The PDK used here is ASAP7 with modified .lib files: the timing, capacitance and power values were changed, while the .lef, .gds and wire RC files are unchanged. All results below are for the modified .lib, and differ from what the original PDK gives.

## src/rtl/out_deser_if.sv

```systemverilog
// Word-stream bundle between the serial capture stage and the readout logic.
// master = capture stage (out_deser), slave = sample source / word consumer.
interface out_deser_if #(
    parameter int WIDTH = 8,
    parameter int CNT_W = 16
);
    logic             en;
    logic             din;
    logic             clr;
    logic [WIDTH-1:0] word;
    logic             word_valid;
    logic             word_ready;
    logic [CNT_W-1:0] ones_cnt;
    logic             overflow;
    logic             word_parity;

    modport master (
        input  en, din, clr, word_ready,
        output word, word_valid, ones_cnt, overflow, word_parity
    );

    modport slave (
        output en, din, clr, word_ready,
        input  word, word_valid, ones_cnt, overflow, word_parity
    );
endinterface

```

## src/rtl/out_deser.sv

```systemverilog
// Serial-to-parallel capture of the test core output: MSB-first packing, valid/ready
// word hand-off, saturating ones count, sticky overflow. Optional parity: OUT_DESER_PARITY_EN.
module out_deser #(
    parameter int WIDTH = 8,
    parameter int CNT_W = 16
) (
    input logic          clk,
    input logic          rst,
    out_deser_if.master  bus
);
    localparam int BW = $clog2(WIDTH);

    typedef enum logic {IDLE, SHIFT} state_t;

    state_t           state, state_nxt;
    logic [WIDTH-1:0] sh;
    logic [BW-1:0]    bcnt;
    logic [WIDTH-1:0] word_q;
    logic             valid_q;
    logic [CNT_W-1:0] ones_q;
    logic             ovf_q;

    logic             sample;
    logic             complete;
    logic             load;
    logic             drop;
    logic             release_w;
    logic [WIDTH-1:0] word_next;

    always_ff @(posedge clk or posedge rst) begin
        if (rst) state <= IDLE;
        else     state <= state_nxt;
    end

    always_comb begin
        state_nxt = state;
        if (bus.clr) begin
            state_nxt = IDLE;
        end else begin
            case (state)
                IDLE:    if (bus.en) state_nxt = SHIFT;
                SHIFT:   if (bus.en && bcnt == BW'(WIDTH-1)) state_nxt = IDLE;
                default: state_nxt = IDLE;
            endcase
        end
    end

    // clr wins over a same-edge sample, so the bit is neither shifted nor counted
    always_comb begin
        sample    = bus.en && !bus.clr;
        complete  = sample && (state == SHIFT) && (bcnt == BW'(WIDTH-1));
        word_next = {sh[WIDTH-2:0], bus.din};
        load      = complete && (!valid_q || bus.word_ready);
        drop      = complete && valid_q && !bus.word_ready;
        release_w = !complete && valid_q && bus.word_ready;
    end

    always_ff @(posedge clk or posedge rst) begin
        if (rst) begin
            sh      <= '0;
            bcnt    <= '0;
            word_q  <= '0;
            valid_q <= 1'b0;
            ones_q  <= '0;
            ovf_q   <= 1'b0;
        end else begin
            if (bus.clr) begin
                bcnt <= '0;
            end else if (sample) begin
                sh   <= word_next;
                bcnt <= complete ? '0 : bcnt + BW'(1);
                if (bus.din && ones_q != '1) ones_q <= ones_q + CNT_W'(1);
            end
            if (load) begin
                word_q  <= word_next;
                valid_q <= 1'b1;
            end else if (release_w) begin
                valid_q <= 1'b0;
            end
            if (drop) ovf_q <= 1'b1;
        end
    end

`ifdef OUT_DESER_PARITY_EN
    logic par_q;
    always_ff @(posedge clk or posedge rst) begin
        if (rst)       par_q <= 1'b0;
        else if (load) par_q <= ^word_next;
    end
    assign bus.word_parity = par_q;
`else
    assign bus.word_parity = 1'b0;
`endif

    assign bus.word       = word_q;
    assign bus.word_valid = valid_q;
    assign bus.ones_cnt   = ones_q;
    assign bus.overflow   = ovf_q;
endmodule

```

## src/flat_wrapper.sv

```systemverilog
// flat-port wrapper written by rule: the top's interface ports become plain ports
module out_deser_flat 
#(
    parameter int WIDTH = 8,
    parameter int CNT_W = 16
)
  (clk, rst, bus_en, bus_din, bus_clr, bus_word_ready, bus_word, bus_word_valid, bus_ones_cnt, bus_overflow, bus_word_parity);
  out_deser_if #(.WIDTH(WIDTH), .CNT_W(CNT_W)) bus_i ();
  input logic clk;
  input logic rst;
  input wire logic [$bits(bus_i.en)-1:0] bus_en;
  input wire logic [$bits(bus_i.din)-1:0] bus_din;
  input wire logic [$bits(bus_i.clr)-1:0] bus_clr;
  input wire logic [$bits(bus_i.word_ready)-1:0] bus_word_ready;
  output wire logic [$bits(bus_i.word)-1:0] bus_word;
  output wire logic [$bits(bus_i.word_valid)-1:0] bus_word_valid;
  output wire logic [$bits(bus_i.ones_cnt)-1:0] bus_ones_cnt;
  output wire logic [$bits(bus_i.overflow)-1:0] bus_overflow;
  output wire logic [$bits(bus_i.word_parity)-1:0] bus_word_parity;
  assign bus_i.en = bus_en;
  assign bus_i.din = bus_din;
  assign bus_i.clr = bus_clr;
  assign bus_i.word_ready = bus_word_ready;
  assign bus_word = bus_i.word;
  assign bus_word_valid = bus_i.word_valid;
  assign bus_ones_cnt = bus_i.ones_cnt;
  assign bus_overflow = bus_i.overflow;
  assign bus_word_parity = bus_i.word_parity;
  out_deser #(.WIDTH(WIDTH), .CNT_W(CNT_W)) u_core (.clk(clk), .rst(rst), .bus(bus_i));
endmodule
```

## config.mk

```make
export PLATFORM = asap7
export DESIGN_NAME = out_deser_flat
export DESIGN_NICKNAME = d
export VERILOG_FILES = /design/src/rtl/out_deser_if.sv /design/src/rtl/out_deser.sv /design/src/flat_wrapper.sv
export SDC_FILE = /design/constraint.sdc
export NUM_CORES = 1
export LEC_CHECK = 0
export BC_NLDM_LIB_FILES = /design/modified/asap7sc7p5t_AO_RVT_FF_nldm_211120.lib /design/modified/asap7sc7p5t_INVBUF_RVT_FF_nldm_220122.lib /design/modified/asap7sc7p5t_OA_RVT_FF_nldm_211120.lib /design/modified/asap7sc7p5t_SIMPLE_RVT_FF_nldm_211120.lib /design/modified/asap7sc7p5t_SEQ_RVT_FF_nldm_220123.lib
export BUFFER_PORTS_ARGS = -buffer_cell BUFx2_ASAP7_75t_R
export CAP_MARGIN = 20
export CORE_ASPECT_RATIO = 1.75
export CORE_MARGIN = 1.2
export CORE_UTILIZATION = 61
export CORNER = BC
export DETAILED_ROUTE_END_ITERATION = 6
export PLACE_DENSITY = 0.93
export SKIP_CTS_REPAIR_TIMING = 1
export SLEW_MARGIN = 5
export SYNTH_ARGS = -nofsm -noshare
export SYNTH_HDL_FRONTEND = slang
export SYNTH_SLANG_ARGS = --single-unit
```

## constraint.sdc

```tcl
# times in ps, capacitances in fF
create_clock -name clk -period 290 [get_ports clk]
set_input_delay 43.5 -clock clk [delete_from_list [all_inputs] [get_ports clk]]
set_output_delay 43.5 -clock clk [all_outputs]
set_load 10 [all_outputs]
```

## asap7_excerpts/config.mk

```make
# From asap7/config.mk (excerpt)
# The design's config.mk overrides what is set with ?=.
export DONT_USE_CELLS          = *x1p*_ASAP7* *xp*_ASAP7*
export DONT_USE_CELLS          += SDF* ICG*
export IO_PLACER_H             ?= M4
export IO_PLACER_V             ?= M5
export PLACE_DENSITY ?= 0.60
export MIN_ROUTING_LAYER       ?= M2
export MIN_CLK_ROUTING_LAYER   ?= M4
export MAX_ROUTING_LAYER       ?= M7
```

## asap7_excerpts/tech.lef

```lef
# From asap7/lef/asap7_tech_1x_201209.lef (excerpt)
LAYER M2
  TYPE ROUTING ;
  DIRECTION HORIZONTAL ;
  WIDTH 0.018 ;
  PITCH 0.045 0.036 ;
END M2
LAYER M3
  TYPE ROUTING ;
  DIRECTION VERTICAL ;
  PITCH 0.036 ;
  WIDTH 0.018 ;
END M3
LAYER M4
  TYPE ROUTING ;
  DIRECTION HORIZONTAL ;
  PITCH 0.048 ;
  WIDTH 0.024 ;
END M4
LAYER M5
  TYPE ROUTING ;
  DIRECTION VERTICAL ;
  PITCH 0.048 ;
  WIDTH 0.024 ;
END M5
LAYER M6
  TYPE ROUTING ;
  DIRECTION HORIZONTAL ;
  PITCH 0.064 ;
  WIDTH 0.032 ;
END M6
LAYER M7
  TYPE ROUTING ;
  DIRECTION VERTICAL ;
  PITCH 0.064 ;
  WIDTH 0.032 ;
  TYPE ROUTING ;
  DIRECTION VERTICAL ;
END M7
# From asap7/lef/asap7sc7p5t_28_R_1x_220121a.lef (excerpt)
SITE asap7sc7p5t
  CLASS CORE ;
  SIZE 0.054 BY 0.270 ;
END asap7sc7p5t
```

## asap7_excerpts/setRC.tcl

```tcl
# From asap7/setRC.tcl (excerpt)
# kohm/um and fF/um, for estimates until the routed wires are extracted.
set_layer_rc -layer M2 -resistance 4.62311E-02 -capacitance 1.84542E-01
set_layer_rc -layer M3 -resistance 3.63251E-02 -capacitance 1.53955E-01
set_layer_rc -layer M4 -resistance 2.03083E-02 -capacitance 1.89434E-01
set_layer_rc -layer M5 -resistance 1.93005E-02 -capacitance 1.71593E-01
set_layer_rc -layer M6 -resistance 1.18619E-02 -capacitance 1.76146E-01
set_layer_rc -layer M7 -resistance 1.25311E-02 -capacitance 1.47030E-01
set_wire_rc -signal -resistance 3.23151E-02 -capacitance 1.73323E-01
set_wire_rc -clock -resistance 5.13971E-02 -capacitance 1.44549E-01
```

## asap7_excerpts/modified/cells.lib

```liberty
/* modified .lib: these are not the original PDK's values */
/* Excerpt of the modified library that the flow read. Cells: for some kinds of gate, the type with
   the most total area after synthesis (run 1). Some cells of the worst setup path after synthesis
   (run 1) are included. Some of that path's arcs have their delay table, with only the index points
   near the path's slews and loads. The other tables are samples, cut to their first index points.
   All files have the units and conditions of the first. Everything else is left out. */
/* /design/modified/asap7sc7p5t_AO_RVT_FF_nldm_211120.lib (modified) */
library (asap7sc7p5t_AO_RVT_FF_nldm_211120) {
  delay_model : table_lookup;
  capacitive_load_unit (1,ff);
  leakage_power_unit : "1pW";
  time_unit : "1ps";
  voltage_unit : "1V";
  nom_voltage : 0.77;
  lu_table_template (delay_template_7x7_x1) {
    variable_1 : input_net_transition;
    variable_2 : total_output_net_capacitance;
  }
  cell (AOI21x1_ASAP7_75t_R) {
    area : 0.11664;
    leakage_power () {
      value : 72.7133;
    }
    pin (Y) {
      direction : output;
      function : "(!A1 * !B) + (!A2 * !B)";
      timing () {
        related_pin : "A1";
        timing_sense : negative_unate;
        timing_type : combinational;
        cell_rise (delay_template_7x7_x1) {
          index_1 ("5, 10");
          index_2 ("0.36, 0.72");
          values ( \
            "7.40049, 8.68542", \
            "8.56635, 9.9948" \
          );
        }
      }
    }
    pin (A1) {
      direction : input;
      capacitance : 1.72331;
    }
    pin (A2) {
      direction : input;
      capacitance : 1.51478;
    }
    pin (B) {
      direction : input;
      capacitance : 1.72585;
    }
  }
}
/* /design/modified/asap7sc7p5t_INVBUF_RVT_FF_nldm_220122.lib (modified) */
library (asap7sc7p5t_INVBUF_RVT_FF_nldm_211120) {
  lu_table_template (delay_template_7x7_x1) {
    variable_1 : input_net_transition;
    variable_2 : total_output_net_capacitance;
  }
  power_lut_template (power_template_7x7_x1) {
    variable_1 : input_transition_time;
    variable_2 : total_output_net_capacitance;
  }
  cell (BUFx2_ASAP7_75t_R) {
    area : 0.0729;
    leakage_power () {
      value : 75.6714;
    }
    pin (Y) {
      direction : output;
      function : "A";
      timing () {
        related_pin : "A";
        timing_sense : positive_unate;
        timing_type : combinational;
        cell_rise (delay_template_7x7_x1) {
          index_1 ("5, 10, 20");
          index_2 ("1.44, 2.88");
          values ( \
            "9.75308, 11.5108", \
            "10.925, 12.6782", \
            "13.0019, 14.7442" \
          );
        }
      }
    }
    pin (A) {
      direction : input;
      capacitance : 0.761695;
    }
  }
  cell (INVx1_ASAP7_75t_R) {
    area : 0.04374;
    leakage_power () {
      value : 24.136;
    }
    pin (Y) {
      direction : output;
      function : "!A";
      timing () {
        related_pin : "A";
        timing_sense : negative_unate;
        timing_type : combinational;
        cell_rise (delay_template_7x7_x1) {
          index_1 ("5, 10, 20");
          index_2 ("0.72, 1.44, 2.88");
          values ( \
            "5.81731, 8.02926, 12.3606", \
            "7.47277, 9.91282, 14.2247", \
            "9.81556, 13.0567, 18.164" \
          );
        }
      }
      internal_power () {
        related_pin : "A";
        rise_power (power_template_7x7_x1) {
          index_1 ("5, 10, 20");
          index_2 ("0.72, 1.44");
          values ( \
            "0.0983518, 0.101293", \
            "0.0946959, 0.0964662", \
            "0.0959729, 0.0966647" \
          );
        }
      }
    }
    pin (A) {
      direction : input;
      capacitance : 0.799948;
    }
  }
}
/* /design/modified/asap7sc7p5t_OA_RVT_FF_nldm_211120.lib (modified) */
library (asap7sc7p5t_OA_RVT_FF_nldm_211120) {
  lu_table_template (delay_template_7x7_x1) {
    variable_1 : input_net_transition;
    variable_2 : total_output_net_capacitance;
  }
  cell (OA21x2_ASAP7_75t_R) {
    area : 0.10206;
    leakage_power () {
      value : 74.5876;
    }
    pin (Y) {
      direction : output;
      function : "(A1 * B) + (A2 * B)";
      timing () {
        related_pin : "A1";
        timing_sense : positive_unate;
        timing_type : combinational;
        cell_rise (delay_template_7x7_x1) {
          index_1 ("5, 10");
          index_2 ("1.44, 2.88, 5.76");
          values ( \
            "15.7801, 18.3333, 22.7067", \
            "17.2546, 19.8084, 24.1784" \
          );
        }
      }
    }
    pin (A1) {
      direction : input;
      capacitance : 0.735845;
    }
    pin (A2) {
      direction : input;
      capacitance : 0.771703;
    }
    pin (B) {
      direction : input;
      capacitance : 0.757222;
    }
  }
}
/* /design/modified/asap7sc7p5t_SIMPLE_RVT_FF_nldm_211120.lib (modified) */
library (asap7sc7p5t_SIMPLE_RVT_FF_nldm_250407) {
  lu_table_template (delay_template_7x7) {
    variable_1 : input_net_transition;
    variable_2 : total_output_net_capacitance;
  }
  power_lut_template (power_template_7x7) {
    variable_1 : input_transition_time;
    variable_2 : total_output_net_capacitance;
  }
  cell (AND2x2_ASAP7_75t_R) {
    area : 0.08748;
    cell_leakage_power : 67.6282;
    leakage_power () {
      value : 67.6282;
    }
    pin (Y) {
      direction : output;
      function : "(A * B)";
      timing () {
        related_pin : "A";
        timing_sense : positive_unate;
        timing_type : combinational;
        cell_rise (delay_template_7x7) {
          index_1 ("5, 10, 20");
          index_2 ("1.44, 2.88");
          values ( \
            "11.288, 13.2209", \
            "12.0415, 13.9725", \
            "13.3861, 15.3274" \
          );
        }
      }
    }
    pin (A) {
      direction : input;
      capacitance : 0.610769;
    }
    pin (B) {
      direction : input;
      capacitance : 0.623172;
    }
  }
  cell (NAND2x1_ASAP7_75t_R) {
    area : 0.08748;
    cell_leakage_power : 59.8787;
    leakage_power () {
      value : 59.8787;
    }
    pin (Y) {
      direction : output;
      function : "(!A) + (!B)";
      timing () {
        related_pin : "A";
        timing_sense : negative_unate;
        timing_type : combinational;
        cell_rise (delay_template_7x7) {
          index_1 ("5, 10, 20");
          index_2 ("0.72, 1.44");
          values ( \
            "6.82435, 8.58634", \
            "8.2667, 10.0392", \
            "10.819, 12.928" \
          );
        }
      }
    }
    pin (A) {
      direction : input;
      capacitance : 1.39188;
    }
    pin (B) {
      direction : input;
      capacitance : 1.39391;
    }
  }
  cell (NOR2x1_ASAP7_75t_R) {
    area : 0.08748;
    cell_leakage_power : 27.5237;
    leakage_power () {
      value : 27.5237;
    }
    pin (Y) {
      direction : output;
      function : "(!A * !B)";
      timing () {
        related_pin : "A";
        timing_sense : negative_unate;
        timing_type : combinational;
        cell_rise (delay_template_7x7) {
          index_1 ("5, 10, 20");
          index_2 ("0.72, 1.44, 2.88");
          values ( \
            "6.10934, 7.81028, 11.1371", \
            "7.20671, 8.96194, 12.3054", \
            "8.62048, 10.7132, 14.4283" \
          );
        }
      }
    }
    pin (A) {
      direction : input;
      capacitance : 1.08944;
    }
    pin (B) {
      direction : input;
      capacitance : 1.10419;
    }
  }
  cell (OR4x1_ASAP7_75t_R) {
    area : 0.10206;
    cell_leakage_power : 71.0217;
    leakage_power () {
      value : 71.0217;
    }
    pin (Y) {
      direction : output;
      function : "(A) + (B) + (C) + (D)";
      timing () {
        related_pin : "C";
        timing_sense : positive_unate;
        timing_type : combinational;
        cell_fall (delay_template_7x7) {
          index_1 ("20, 40");
          index_2 ("1.44, 2.88, 5.76");
          values ( \
            "29.0101, 33.4846, 41.0133", \
            "31.9394, 36.4699, 44.0788" \
          );
        }
      }
    }
    pin (A) {
      direction : input;
      capacitance : 0.762039;
    }
    pin (B) {
      direction : input;
      capacitance : 0.711828;
    }
    pin (C) {
      direction : input;
      capacitance : 0.710307;
    }
    pin (D) {
      direction : input;
      capacitance : 0.731314;
    }
  }
  cell (OR5x2_ASAP7_75t_R) {
    area : 0.13122;
    pin (Y) {
      direction : output;
      function : "(A) + (B) + (C) + (D) + (E)";
      timing () {
        related_pin : "E";
        timing_sense : positive_unate;
        timing_type : combinational;
        cell_fall (delay_template_7x7) {
          index_1 ("10, 20, 40, 80");
          index_2 ("1.44, 2.88, 5.76");
          values ( \
            "37.6475, 41.0513, 46.4848", \
            "39.0153, 42.4172, 47.8564", \
            "41.345, 44.7393, 50.18", \
            "44.5986, 48.073, 53.5986" \
          );
        }
      }
    }
    pin (A) {
      direction : input;
      capacitance : 0.658025;
    }
    pin (B) {
      direction : input;
      capacitance : 0.60615;
    }
    pin (C) {
      direction : input;
      capacitance : 0.603843;
    }
    pin (D) {
      direction : input;
      capacitance : 0.603699;
    }
    pin (E) {
      direction : input;
      capacitance : 0.652387;
    }
  }
  cell (TIEHIx1_ASAP7_75t_R) {
    area : 0.04374;
    cell_leakage_power : 0.934034;
    leakage_power () {
      value : 0.934034;
    }
    pin (H) {
      direction : output;
      function : "1";
    }
  }
  cell (XNOR2x1_ASAP7_75t_R) {
    area : 0.17496;
    pin (Y) {
      direction : output;
      function : "(A * B) + (!A * !B)";
      timing () {
        related_pin : "B";
        timing_sense : non_unate;
        timing_type : combinational;
        cell_rise (delay_template_7x7) {
          index_1 ("5, 10, 20, 40");
          index_2 ("0.72, 1.44");
          values ( \
            "7.04018, 8.86412", \
            "8.17564, 9.98844", \
            "9.85374, 11.9699", \
            "12.3583, 14.8931" \
          );
        }
      }
    }
    pin (A) {
      direction : input;
      capacitance : 1.83253;
    }
    pin (B) {
      direction : input;
      capacitance : 1.85217;
    }
  }
  cell (XNOR2x2_ASAP7_75t_R) {
    area : 0.16038;
    cell_leakage_power : 115.774;
    leakage_power () {
      value : 115.774;
    }
    pin (Y) {
      direction : output;
      function : "(A * B) + (!A * !B)";
      internal_power () {
        related_pin : "B";
        rise_power (power_template_7x7) {
          index_1 ("5, 10");
          index_2 ("1.44, 2.88, 5.76");
          values ( \
            "0.98657, 1.00214, 1.01535", \
            "0.977145, 0.991783, 1.0058" \
          );
        }
      }
    }
    pin (A) {
      direction : input;
      capacitance : 1.17964;
    }
    pin (B) {
      direction : input;
      capacitance : 1.10563;
    }
  }
}
/* /design/modified/asap7sc7p5t_SEQ_RVT_FF_nldm_220123.lib (modified) */
library (asap7sc7p5t_SEQ_RVT_FF_nldm_220123) {
  lu_table_template (delay_template_7x7) {
    variable_1 : input_net_transition;
    variable_2 : total_output_net_capacitance;
  }
  power_lut_template (passive_power_template_7x1) {
    variable_1 : input_transition_time;
  }
  cell (DFFASRHQNx1_ASAP7_75t_R) {
    area : 0.37908;
    leakage_power () {
      value : 146.817;
    }
    pin (QN) {
      direction : output;
      function : "IQN";
      timing () {
        related_pin : "CLK";
        timing_sense : non_unate;
        timing_type : rising_edge;
        cell_fall (delay_template_7x7) {
          index_1 ("5, 10, 20");
          index_2 ("1.44, 2.88, 5.76");
          values ( \
            "49.3377, 57.0431, 68.7957", \
            "51.213, 58.9193, 70.6684", \
            "54.6242, 62.3409, 74.0906" \
          );
        }
      }
    }
    pin (CLK) {
      direction : input;
      capacitance : 0.598751;
      internal_power () {
        when : "(!D * !RESETN * !SETN * !QN)";
        rise_power (passive_power_template_7x1) {
          index_1 ("5, 10, 20");
          values ( \
            "0.244185, 0.240652, 0.23723" \
          );
        }
      }
    }
    pin (D) {
      direction : input;
      capacitance : 0.741881;
    }
    pin (RESETN) {
      direction : input;
      capacitance : 0.955462;
    }
    pin (SETN) {
      direction : input;
      capacitance : 1.38571;
    }
    ff (IQN,IQNN) {
      clear : "!SETN";
      clocked_on : "CLK";
      next_state : "!D";
      preset : "!RESETN";
    }
  }
}
```

The following results are with the modified .lib, not the original.
; ---- Use of the excerpt's cells after synthesis (run 1)
[synth_cell_usage]
columns = cell, n, total_area_um2
row1 = DFFASRHQNx1, 37, 14.026
row2 = XNOR2x2, 9, 1.443
row3 = INVx1, 32, 1.400
row4 = AOI21x1, 11, 1.283
row5 = OR4x1, 9, 0.919
row6 = AND2x2, 8, 0.700
row7 = OA21x2, 6, 0.612
row8 = NAND2x1, 6, 0.525
row9 = NOR2x1, 6, 0.525
row10 = XNOR2x1, 3, 0.525
row11 = BUFx2, 4, 0.292
row12 = OR5x2, 1, 0.131
row13 = TIEHIx1, 1, 0.044
row14 = other types (13), 42, 4.257
row15 = total, 175, 26.681

; ---- Cell delays on the worst setup path before layout (run 1)
; Ideal clock, no wire load.
[synth_path_start]
path_type = reg2reg
launch_clock_arrival_ps = 0.0
[synth_arcs]
columns = cell, arc, edges, input_transition_ps, load_cap_fF, arc_delay_ps, out_arrival_ps
row1 = DFFASRHQNx1, CLK to QN, rise to fall, 0.0, 3.79, 58.9, 58.9
row2 = OR4x1, C to Y, fall to fall, 38.0, 3.51, 37.8, 96.7
row3 = OR5x2, E to Y, fall to fall, 23.0, 4.90, 46.6, 143.3
row4 = OR5x1, E to Y, fall to fall, 22.2, 1.85, 36.8, 180.1
row5 = XNOR2x1, B to Y, fall to rise, 16.9, 0.74, 9.4, 189.5
[synth_capture]
arrival_ps = 189.5
required_ps = 270.2
setup_slack_ps = 80.7

The following results are with the modified .lib, not the original.
==> results of run 1 <==
worst max-delay path, stage by stage, from the launching register on:
cell and delay (ps):
DFFASRHQNx1 67, OR4x1 40, OR5x2 48, OR5x1 37
XNOR2x1 10
worst max path at each step:
stage / start / to / depth (start not counted)
floorplan: u_core.bus.ones_cnt[1]$_DFFE_PP0P_ / u_core.bus.ones_cnt[10]$_DFFE_PP0P_ / 4
global placement: u_core.bus.ones_cnt[1]$_DFFE_PP0P_ / u_core.bus.ones_cnt[14]$_DFFE_PP0P_ / 4
detailed placement: u_core.bus.ones_cnt[1]$_DFFE_PP0P_ / u_core.bus.ones_cnt[14]$_DFFE_PP0P_ / 4
CTS: u_core.bus.ones_cnt[1]$_DFFE_PP0P_ / u_core.bus.ones_cnt[14]$_DFFE_PP0P_ / 4
global route: u_core.bus.ones_cnt[0]$_DFFE_PP0P_ / u_core.bus.ones_cnt[14]$_DFFE_PP0P_ / 4
finish: u_core.bus.ones_cnt[0]$_DFFE_PP0P_ / u_core.bus.ones_cnt[14]$_DFFE_PP0P_ / 4
cell usage after synthesis (all sizes together), types with 3 or more instances:
| cell type | count |
|---|---|
| OA211 | 4 |
| OR3 | 8 |
| OR5 | 6 |
| XNOR2 | 12 |
| OR2 | 7 |
| DFFASRHQN | 37 |
| NAND2 | 6 |
| BUF | 4 |
| AND2 | 8 |
| OAI21 | 3 |
| OA21 | 6 |
| INV | 33 |
| AOI21 | 11 |
| NOR2 | 6 |
| AND3 | 8 |
| OR4 | 11 |
power groups by stage:
stage	combinational, mW	clock, mW	sequential, mW
6_report	0.204	0.137	0.196
5_1_grt	0.211	0.143	0.199
4_1_cts	0.205	0.137	0.196
3_5_place_dp	0.204	0	0.199
3_3_place_gp	0.202	0	0.198
2_1_floorplan	0.169	0	0.194
layout by cell type (no fill, tap or decap), types with 2 or more instances in the layout:
master and instances:
AND2x2 8, NOR2x1 6, OAI21x1 3, XNOR2x1 3, BUFx12 2, XNOR2x2 9, NAND2x1 6, TIEHIx1 37
AOI21x1 11, OR2x2 7, OA21x2 6, OR4x1 9, BUFx2 37, OA211x2 4, OR4x2 2, OR5x1 5
OR3x1 7, INVx1 32, AND3x1 8, DFFASRHQNx1 37
cells by family after synthesis:
kind of cell              synth area share [%]
other                                    0.328
buffers and inverters                     6.78
and+or+nand+nor                           21.9
xor gates and xnor gates                  7.98
DFF                                       52.6
AOI/OAI and AO/OA                         10.5
routing by layer:
metal	GRT usage (%)	wire length, µm
M4	3.13	56
M2	13.5	128
M3	15.8	250
M6	0	0
M5	2.81	16
M7	0	0
state kept, by name, indices dropped and copies added (netlist names):
name and flops:
u_core.state 1, u_core.bus.overflow 1, u_core.bus.word_valid 1, u_core.bus.ones_cnt 16, u_core.bus.word 8, u_core.bcnt 3, u_core.sh 7
layout make-up:
class | instances | area [µm²] | area share [%]
Clock buffer | 8 | 0.904 | 2.74
Inverter | 33 | 1.52 | 4.59
Multi-Input combinational cell | 99 | 10.8 | 32.6
Sequential cell | 37 | 14.0 | 42.5
Tap cell | 62 | 1.81 | 5.47
Tie cell | 38 | 1.66 | 5.03
Timing Repair Buffer | 32 | 2.35 | 7.11
stage by stage:
step | hold WS (ps) | instance area [µm²] | total power, mW | std cells | utilization [%]
2_1_floorplan | 44.6 | 28.3 | 0.363 | 211 | -
3_3_place_gp | 46.0 | 32.1 | 0.401 | 301 | 78.1
3_5_place_dp | 46.7 | 32.1 | 0.403 | 301 | 78.1
4_1_cts | 22.8 | 33.0 | 0.538 | 309 | 80.3
5_1_grt | 22.0 | 33.0 | 0.553 | 309 | 80.3
6_report | 22.5 | 33.0 | 0.537 | 309 | 80.3
==> reports/metrics.cfg, run 1 <==
[run_status]
status = completed

[hold_path]
hold_class = input pin to register
min-delay-start = bus_word_ready
holdPathEnd = u_core.bus.word_valid$_DFFE_PP0P_
min_path_cells = 3

[global_routing]
grt_start_max_net_pins = 38
grt_pass1_wl_um = 760
grtUsageTotal_pct = 7.27
grt_pass1_vias = 1690
gr-total-overflow = 0

[clock_tree]
cts_tree = done
cts.clk_slew.worst_paths_ps = 23
htree_levels = 2
cts.path.max_buffers = 2
root_buffer = BUFx2
cts.sinks = 37
clkLatencyLatePin_ps = 32
cts_buffers = 5

[floorplanning]
coreArea_um2 = 41.1
rows = 31
start_util_pct = 64.9
dieHeight_um = 11.1
die_w_um = 7.40
dieArea_um2 = 82.5
io_pins = 33

[synth]
seq_area_frac_synth_pct = 52.6
yosys-top-cells-area = DFFASRHQNx1, XNOR2x2, INVx1
yosys_warnings = 1
yosysTopAreaCellShare_pct = 52.6
synth_top_flop_cell = DFFASRHQNx1
async_flop_share_pct = 100
synth-seq-cells = 37
yosysTopAreaCell = DFFASRHQNx1
postSynthAreaPerCell_um2 = 0.152
synth_area_um2 = 26.7
synth.distinct_cells = 26
syn_inst = 175

[sta]
layout_min_cycle_time_ps = 218
tightestPinTransition_ps = 72.2
finalWorstSetupSlack_ps = 72.0
rsz0062_at_grt = no
fmax_mhz = 4590
fin_crit_sh_pct = 75.2
setup_tns_ps = 0
hold_violations = 0
slew_violations = 0
finClkSkew_ps = 3.57
setup_viol = 0
slew_headroom_pct = 77.4

[worst_setup_path]
required_ps = 306
critPathKind = register to register
crit_path_end_kind = register
crit_arrival_ps = 234
timing.critical_path.fanout_max = 6
rrSetupSlack_ps = 72
r2r_cells = 4
worstSetupStartpointType = register
regToRegEndpoint = u_core.bus.ones_cnt[14]$_DFFE_PP0P_
r2r_start = u_core.bus.ones_cnt[0]$_DFFE_PP0P_

[placed_design]
io_buffer_count = 31
pre_cts_slack_ps = 75.6
gp_congestion = 0.508
dpl.hpwl_um = 347

[drt]
vias_per_cell = 5.77
ant_nets = 0
num_vias = 1783
totalWireLength_um = 452
drc = 0
drtIter0Drc = 63
wire_per_inst_um = 1.46
first_pass_iters = 2

[power_and_ir_drop]
clockPowerShare_pct = 25.5
ir_worst_vdd_mv = 5.56
swShare_pct = 49.9
leakage_nw = 13.7
powerDensity_mw_per_mm2 = 16300
intPower_uw = 269
p_seq_share_pct = 36.5
p_sw_uw = 268
p_comb_share_pct = 38.0

[layout]
syn_to_final_growth_pct = 23.8
fillers = 203
drive_gt1_share_pct = 32.4
final_nets = 252
diodes = 0

[run]
maxCapViolCount = 0

(Power assumes the default switching activity.)
==> run 2, diff against run 1 <==
Settings changed: CORE_UTILIZATION 61 to 51, PLACE_DENSITY 0.93 to 0.84.
Clock period 290 ps to 190 ps, I/O delays scaled along.
The following results are with the modified .lib, not the original.
==> run 2 against run 1 <==
The run now ends with setup timing unresolved. Global-route usage shrank 0.53 points. Via count rose by 3.9%. Clock power increased by 51%. Sequential share of layout area down 3.2 points. Wire length up 8.6%. Cell count rose by 11%. Clock-buffer cell count is the same. Clock skew shrank 0.29 ps. Die area grew 14%. Critical endpoint is now u_core.bus.ones_cnt[13]$_DFFE_PP0P_. Largest cell class unchanged. Highest routed layer unchanged.
==> reports/metrics.cfg, run 2 (synthesis gave the netlist of run 1 again) <==
[layout]
final_nets = 279  ; +11%
fin_area_um2 = 35.7  ; +8.1%
layout_common_cells = BUFx2, DFFASRHQNx1, TIEHIx1
fillers = 265  ; +31%
drive_gt1_share_pct = 40.1  ; +7.8 points
syn_to_final_growth_pct = 33.8
largest_register_ffs = 16  ; unchanged
finalNonFillerCells = 342  ; +11%
diodes = 0  ; unchanged
final_util_pct = 72.0  ; -8.3 points

[floorplanning]
die_w_um = 7.87  ; +6.3%
start_util_pct = 53.8  ; -11 points
coreArea_um2 = 49.6  ; +21%
dieArea_um2 = 94.1  ; +14%
io_pins = 33  ; unchanged
rows = 34  ; +9.7%
dieHeight_um = 12.0  ; +7.3%

[clock_tree]
clkLatencyLatePin_ps = 31  ; about the same
cts_buffers = 5  ; unchanged
root_buffer = BUFx2
cts.sinks = 37  ; unchanged
cts.clk_slew.worst_paths_ps = 22  ; about the same
cts_tree = done
htree_levels = 2  ; unchanged
cts.path.max_buffers = 2  ; unchanged

[placed_design]
gp_congestion = 0.524  ; +3.1%
io_buffer_count = 31  ; unchanged
dpl.hpwl_um = 373  ; +7.4%
dp.cells = 329  ; +9.3%
post_dp_cell_area_um2 = 34.3  ; +6.9%

[sta]
setup_viol = 13  ; +13
hold_violations = 0  ; unchanged
finalWorstSetupSlack_ps = -16.9  ; -89.0 ps
tightestPinTransition_ps = 68.4  ; -3.83 ps
holdWs_ps = 0.0744  ; -22.4 ps
fmax_mhz = 4830  ; +5.3%
slew_violations = 0  ; unchanged
fin_crit_sh_pct = 109  ; +34 points
finClkSkew_ps = 3.28  ; -0.288 ps
slew_headroom_pct = 78.6  ; +1.2 points
rsz0062_at_grt = yes
layout_min_cycle_time_ps = 207  ; -11.0 ps

[run_status]
status = finished with violations
violations = setup timing

[worst_setup_path]
crit_family = simple AND/OR/NAND/NOR gates
slowest_stage = DFFASRHQNx1
worstSetupStartpointType = register
cp.depth = 4  ; unchanged
r2r_cells = 4  ; unchanged
path_buf_inv = 0  ; unchanged
timing.critical_path.fanout_max = 7  ; +1
crit_path_end_kind = register
cpPeakStageDelay_ps = 57  ; -10 ps
critPathKind = register to register
required_ps = 206  ; -100 ps
crit_chain = OR4x1, OR4x2, OR5x1, XNOR2x2
crit_arrival_ps = 223  ; -11 ps

[drt]
drtIter0Drc = 56  ; -11%
vias_per_cell = 5.42  ; -6.2%
ant_nets = 0  ; unchanged
first_pass_iters = 2  ; unchanged
num_vias = 1852  ; +3.9%
drc = 0  ; unchanged
wire_per_inst_um = 1.44  ; -1.9%
totalWireLength_um = 491  ; +8.6%

[global_routing]
gr-total-overflow = 0  ; unchanged
grt_pass1_wl_um = 806  ; +6.1%
grtUsageTotal_pct = 6.74  ; -0.53 points
grt_pass1_vias = 1830  ; +8.3%
grt_start_max_net_pins = 38  ; unchanged

[run]
maxCapViolCount = 0  ; unchanged

[power_and_ir_drop]
power_uw = 872  ; +62%
leakage_nw = 16.5  ; +20%
powerDensity_mw_per_mm2 = 24400  ; +50%
ir_worst_vdd_mv = 8.12  ; +46%

[hold_path]
hold_class = input pin to asynchronous set/reset pin

==> run 2: cell count changes in the layout (fill, tap and decap cells not counted), sizes merged <==
cell and delta:
BUF +27
==> run 2: per-stage QoR <==
| step | TNS [ps] | setup WS (ps) |
|---|---|---|
| CTS | -103 | -15.9 |
| global route | -148 | -18.7 |
| floorplan | -105 | -16.1 |
| global placement | -32.9 | -7.69 |
| finish | -118 | -16.9 |
| detailed placement | -50.6 | -10.2 |
==> run 2: area by class of cell <==
class / count / area, µm² / area share, %
timing repair buffer: 59 / 4.77 / 13.4
inverter: 33 / 1.52 / 4.25
tap: 68 / 1.98 / 5.55
clock buffer: 8 / 0.904 / 2.53
multi-input combinational: 99 / 10.8 / 30.4
tie: 38 / 1.66 / 4.65
sequential: 37 / 14.0 / 39.3
==> run 2: power breakdown <==
part	leakage, nW	internal, mW	total (mW)	switching [mW]
registers	3.36	0.225	0.268	0.0434
logic	12.6	0.127	0.396	0.269
clock network	0.624	0.0961	0.207	0.111
==> run 2: worst min-delay path, stage by stage <==
cell and delay, ps:
BUFx2 8, INVx1 7, BUFx6f 17
==> run 2: layer usage <==
| layer | GRT usage [%] | routed length (µm) | vias up |
|---|---|---|---|
| M1 | - | - | 725 |
| M2 | 11.7 | 145 | 1005 |
| M3 | 15.7 | 277 | 105 |
| M4 | 2.67 | 52 | 17 |
| M5 | 2.51 | 16 | 0 |
| M6 | 0 | 0 | 0 |
| M7 | 0 | 0 | - |
==> run 2: final timing paths <==
path / endpoint / start / slack [ps]
min in group clk: u_core.bus.word_valid$_DFFE_PP0P_ / bus_word_ready / 7
worst max register to register: u_core.bus.ones_cnt[13]$_DFFE_PP0P_ / u_core.bus.ones_cnt[2]$_DFFE_PP0P_ / -17
worst min register to register: u_core.bus.overflow$_DFFE_PP0P_ / u_core.bus.overflow$_DFFE_PP0P_ / 46
worst max-delay path: u_core.bus.ones_cnt[13]$_DFFE_PP0P_ / u_core.bus.ones_cnt[2]$_DFFE_PP0P_ / -17
max in group asynchronous: u_core.bcnt[0]$_DFFE_PP0P_ / rst / 161
worst min-delay path: u_core.bus.word[2]$_DFFE_PP0P_ / rst / 0.07
==> run 3, diff against run 2 <==
Settings changed: ABC_AREA set to 1, CORE_UTILIZATION 51 to 45, CTS_CLUSTER_SIZE set to 14, PLACE_DENSITY 0.84 to 0.76.
The following results are with the modified .lib, not the original.
==> run 3 against run 2 <==
The run now ends clean. Register-to-register slack better by 20 ps. Global-route usage decreased by 0.51 points. Worst setup slack gained 20 ps. Highest routed layer unchanged.
==> reports/metrics.cfg, run 3 <==
[run_status]
status = completed

[clock_tree]
htree_levels = 2  ; unchanged
cts.path.max_buffers = 2  ; unchanged
clkLatencyLatePin_ps = 32  ; about the same
cts.sinks = 37  ; unchanged
cts_buffers = 5  ; unchanged
root_buffer = BUFx2
cts_tree = done
cts.clk_slew.worst_paths_ps = 23  ; about the same

[worst_setup_path]
crit_family = simple AND/OR/NAND/NOR gates
r2r_start = u_core.bus.ones_cnt[0]$_DFFE_PP0P_
cpPeakStageDelay_ps = 63  ; +7 ps
critPathLaunch = u_core.bus.ones_cnt[0]$_DFFE_PP0P_
critPathKind = register to register
crit_path_end_kind = register
required_ps = 207  ; about the same
path_buf_inv = 1  ; +1
crit_chain = NOR2x2, BUFx3, NAND2x1, NOR2x1, NAND2x1, NOR2x1, XOR2x2
timing.critical_path.fanout_max = 5  ; -2
worstSetupStartpointType = register
crit_arrival_ps = 203  ; -19 ps
slowest_stage = DFFASRHQNx1

[drt]
wirelength_m2_um = 173  ; +19%
totalWireLength_um = 546  ; +11%
vias_per_cell = 5.28  ; -2.6%
num_vias = 2047  ; +11%
drc = 0  ; unchanged
drtIter0Drc = 20  ; -64%
first_pass_iters = 3  ; +1
wire_per_inst_um = 1.41  ; -2.0%
dr_wl_m4_um = 24  ; -54%
wl_m3_um = 327  ; +18%
top_layer_used = M5
ant_nets = 0  ; unchanged

[placed_design]
dpl.hpwl_um = 434  ; +16%
io_buffer_count = 31  ; unchanged
gp_congestion = 0.514  ; -1.9%
dp.cells = 372  ; +13%

[sta]
layout_min_cycle_time_ps = 187  ; -20.4 ps
slew_headroom_pct = 76.1  ; -2.5 points
tightestPinTransition_ps = 76.4  ; +7.97 ps
slew_violations = 0  ; unchanged
fmax_mhz = 5360  ; +11%
rsz0062_at_grt = no
hold_violations = 0  ; unchanged
setup_viol = 0  ; -13
fin_crit_sh_pct = 98.2  ; -11 points
finClkSkew_ps = 3.17  ; -0.108 ps
holdWs_ps = 3.17  ; +3.09 ps

[power_and_ir_drop]
powerDensity_mw_per_mm2 = 24500  ; +0.13%
p_seq_share_pct = 28.3  ; -2.5 points
leakage_nw = 17.1  ; +3.2%
p_sw_uw = 492  ; +16%
clockPowerShare_pct = 22.1  ; -1.7 points
intPower_uw = 478  ; +6.6%
swShare_pct = 50.7  ; +2.1 points
ir_worst_vdd_mv = 6.64  ; -18%
p_comb_share_pct = 49.6  ; +4.2 points
power_uw = 970  ; +11%

[hold_path]
min-delay-start = bus_din
hold_class = input pin to register

[synth]
postSynthAreaPerCell_um2 = 0.144  ; -5.9%
seq_area_frac_synth_pct = 45.9  ; -6.7 points
synth-seq-cells = 37  ; unchanged
synth.most_common_cell = DFFASRHQNx1
async_flop_share_pct = 100  ; unchanged
yosysTopAreaCell = DFFASRHQNx1
synth_area_um2 = 30.6  ; +15%
syn_inst = 213  ; +22%
synthTopCellsByCount = DFFASRHQNx1, INVx1, NAND2x1, NOR2x1, AND3x1
synth_top_flop_cell = DFFASRHQNx1
yosysTopAreaCellShare_pct = 45.9  ; -6.7 points
yosys-top-cells-area = DFFASRHQNx1, NAND2x1, NOR2x1
synth.distinct_cells = 29  ; +12%
yosys_warnings = 1  ; unchanged

[floorplanning]
start_util_pct = 47.2  ; -6.7 points
dieArea_um2 = 115  ; +22%
die_w_um = 8.63  ; +9.7%
rows = 39  ; +15%
coreArea_um2 = 64.8  ; +31%
io_pins = 33  ; unchanged
dieHeight_um = 13.3  ; +11%

[run]
maxCapViolCount = 0  ; unchanged

[layout]
largest_register_ffs = 16  ; unchanged
syn_to_final_growth_pct = 29.7
multi_input_area_um2 = 14.2  ; +31%
finalNonFillerCells = 388  ; +13%
register_area_um2 = 14.0  ; unchanged
drive_gt1_share_pct = 36.1  ; -4.0 points
fillers = 383  ; +45%
layout_common_cells = DFFASRHQNx1, TIEHIx1, BUFx2
diodes = 0  ; unchanged
final_nets = 315  ; +13%
final_util_pct = 61.2  ; -11 points

[global_routing]
gr-total-overflow = 0  ; unchanged
grt_start_max_net_pins = 38  ; unchanged
grtUsageTotal_pct = 6.23  ; -0.51 points
grt_pass1_vias = 2007  ; +9.7%
grt_pass1_wl_um = 913  ; +13%

run 3: worst paths after layout:
check / to / slack (ps) / depth (start not counted)
max in group asynchronous: u_core.bus.overflow$_DFFE_PP0P_ / 158 / 3
hold / removal: u_core.bus.word[0]$_DFFE_PP0P_ / 3 / 3
setup reg to reg: u_core.bus.ones_cnt[7]$_DFFE_PP0P_ / 3 / 7
hold reg to reg: u_core.bus.word[0]$_DFFE_PP0P_ / 47 / 1
min in group asynchronous: u_core.bus.ones_cnt[6]$_DFFE_PP0P_ / 8 / 3
setup / recovery: u_core.bus.ones_cnt[7]$_DFFE_PP0P_ / 3 / 7
run 3: metal layers:
layer / vias to the layer above / global-route usage [%]
M7: - / 0
M6: 0 / 0
M5: 0 / 2.41
M4: 29 / 1.93
M3: 75 / 15.0
M2: 1140 / 10.6
M1: 803 / -
run 3: logic make-up (layout without fill, tap and decap cells):
group | count (synthesis) | after routing | share of synthesized area, %
AO/OA/AOI/OAI | 28 | 28 | 10.3
XOR/XNOR | 13 | 13 | 6.82
buffers and inverters | 41 | 102 | 7.25
flip-flops | 37 | 37 | 45.9
other | 2 | 38 | 0.286
AND/OR/NAND/NOR | 92 | 92 | 29.4
run 3: power groups by stage:
stage	combinational [mW]	sequential (mW)	clock, mW
after floorplan	0.330	0.298	0
after global placement	0.448	0.278	0
after detailed placement	0.450	0.280	0
after CTS	0.451	0.275	0.217
after global routing	0.498	0.278	0.227
final	0.481	0.274	0.214
run 3: final cells by class:
class	count	share of cell area (%)
clock buffer	8	2.39
timing repair buffer	58	12.0
tap	78	5.74
sequential	37	35.4
tie	38	4.19
inverter	36	4.41
multi-input combinational	133	35.9
run 3: tightest hold or removal path, delay by kind of cell:
family / cells / cell delay (ps)
buffers and inverters: 1 / 9
AO/OA/AOI/OAI: 1 / 6
AND/OR/NAND/NOR: 1 / 8
run 3: metrics by stage:
step                setup slack (ps)  cell area, µm²  setup TNS [ps]
floorplan                      -3.63            32.2           -7.09
global placement                6.78            37.9               0
detailed placement              4.21            37.9               0
CTS                             2.20            38.9               0
global route                   0.109            39.6               0
finish                          3.43            39.6               0
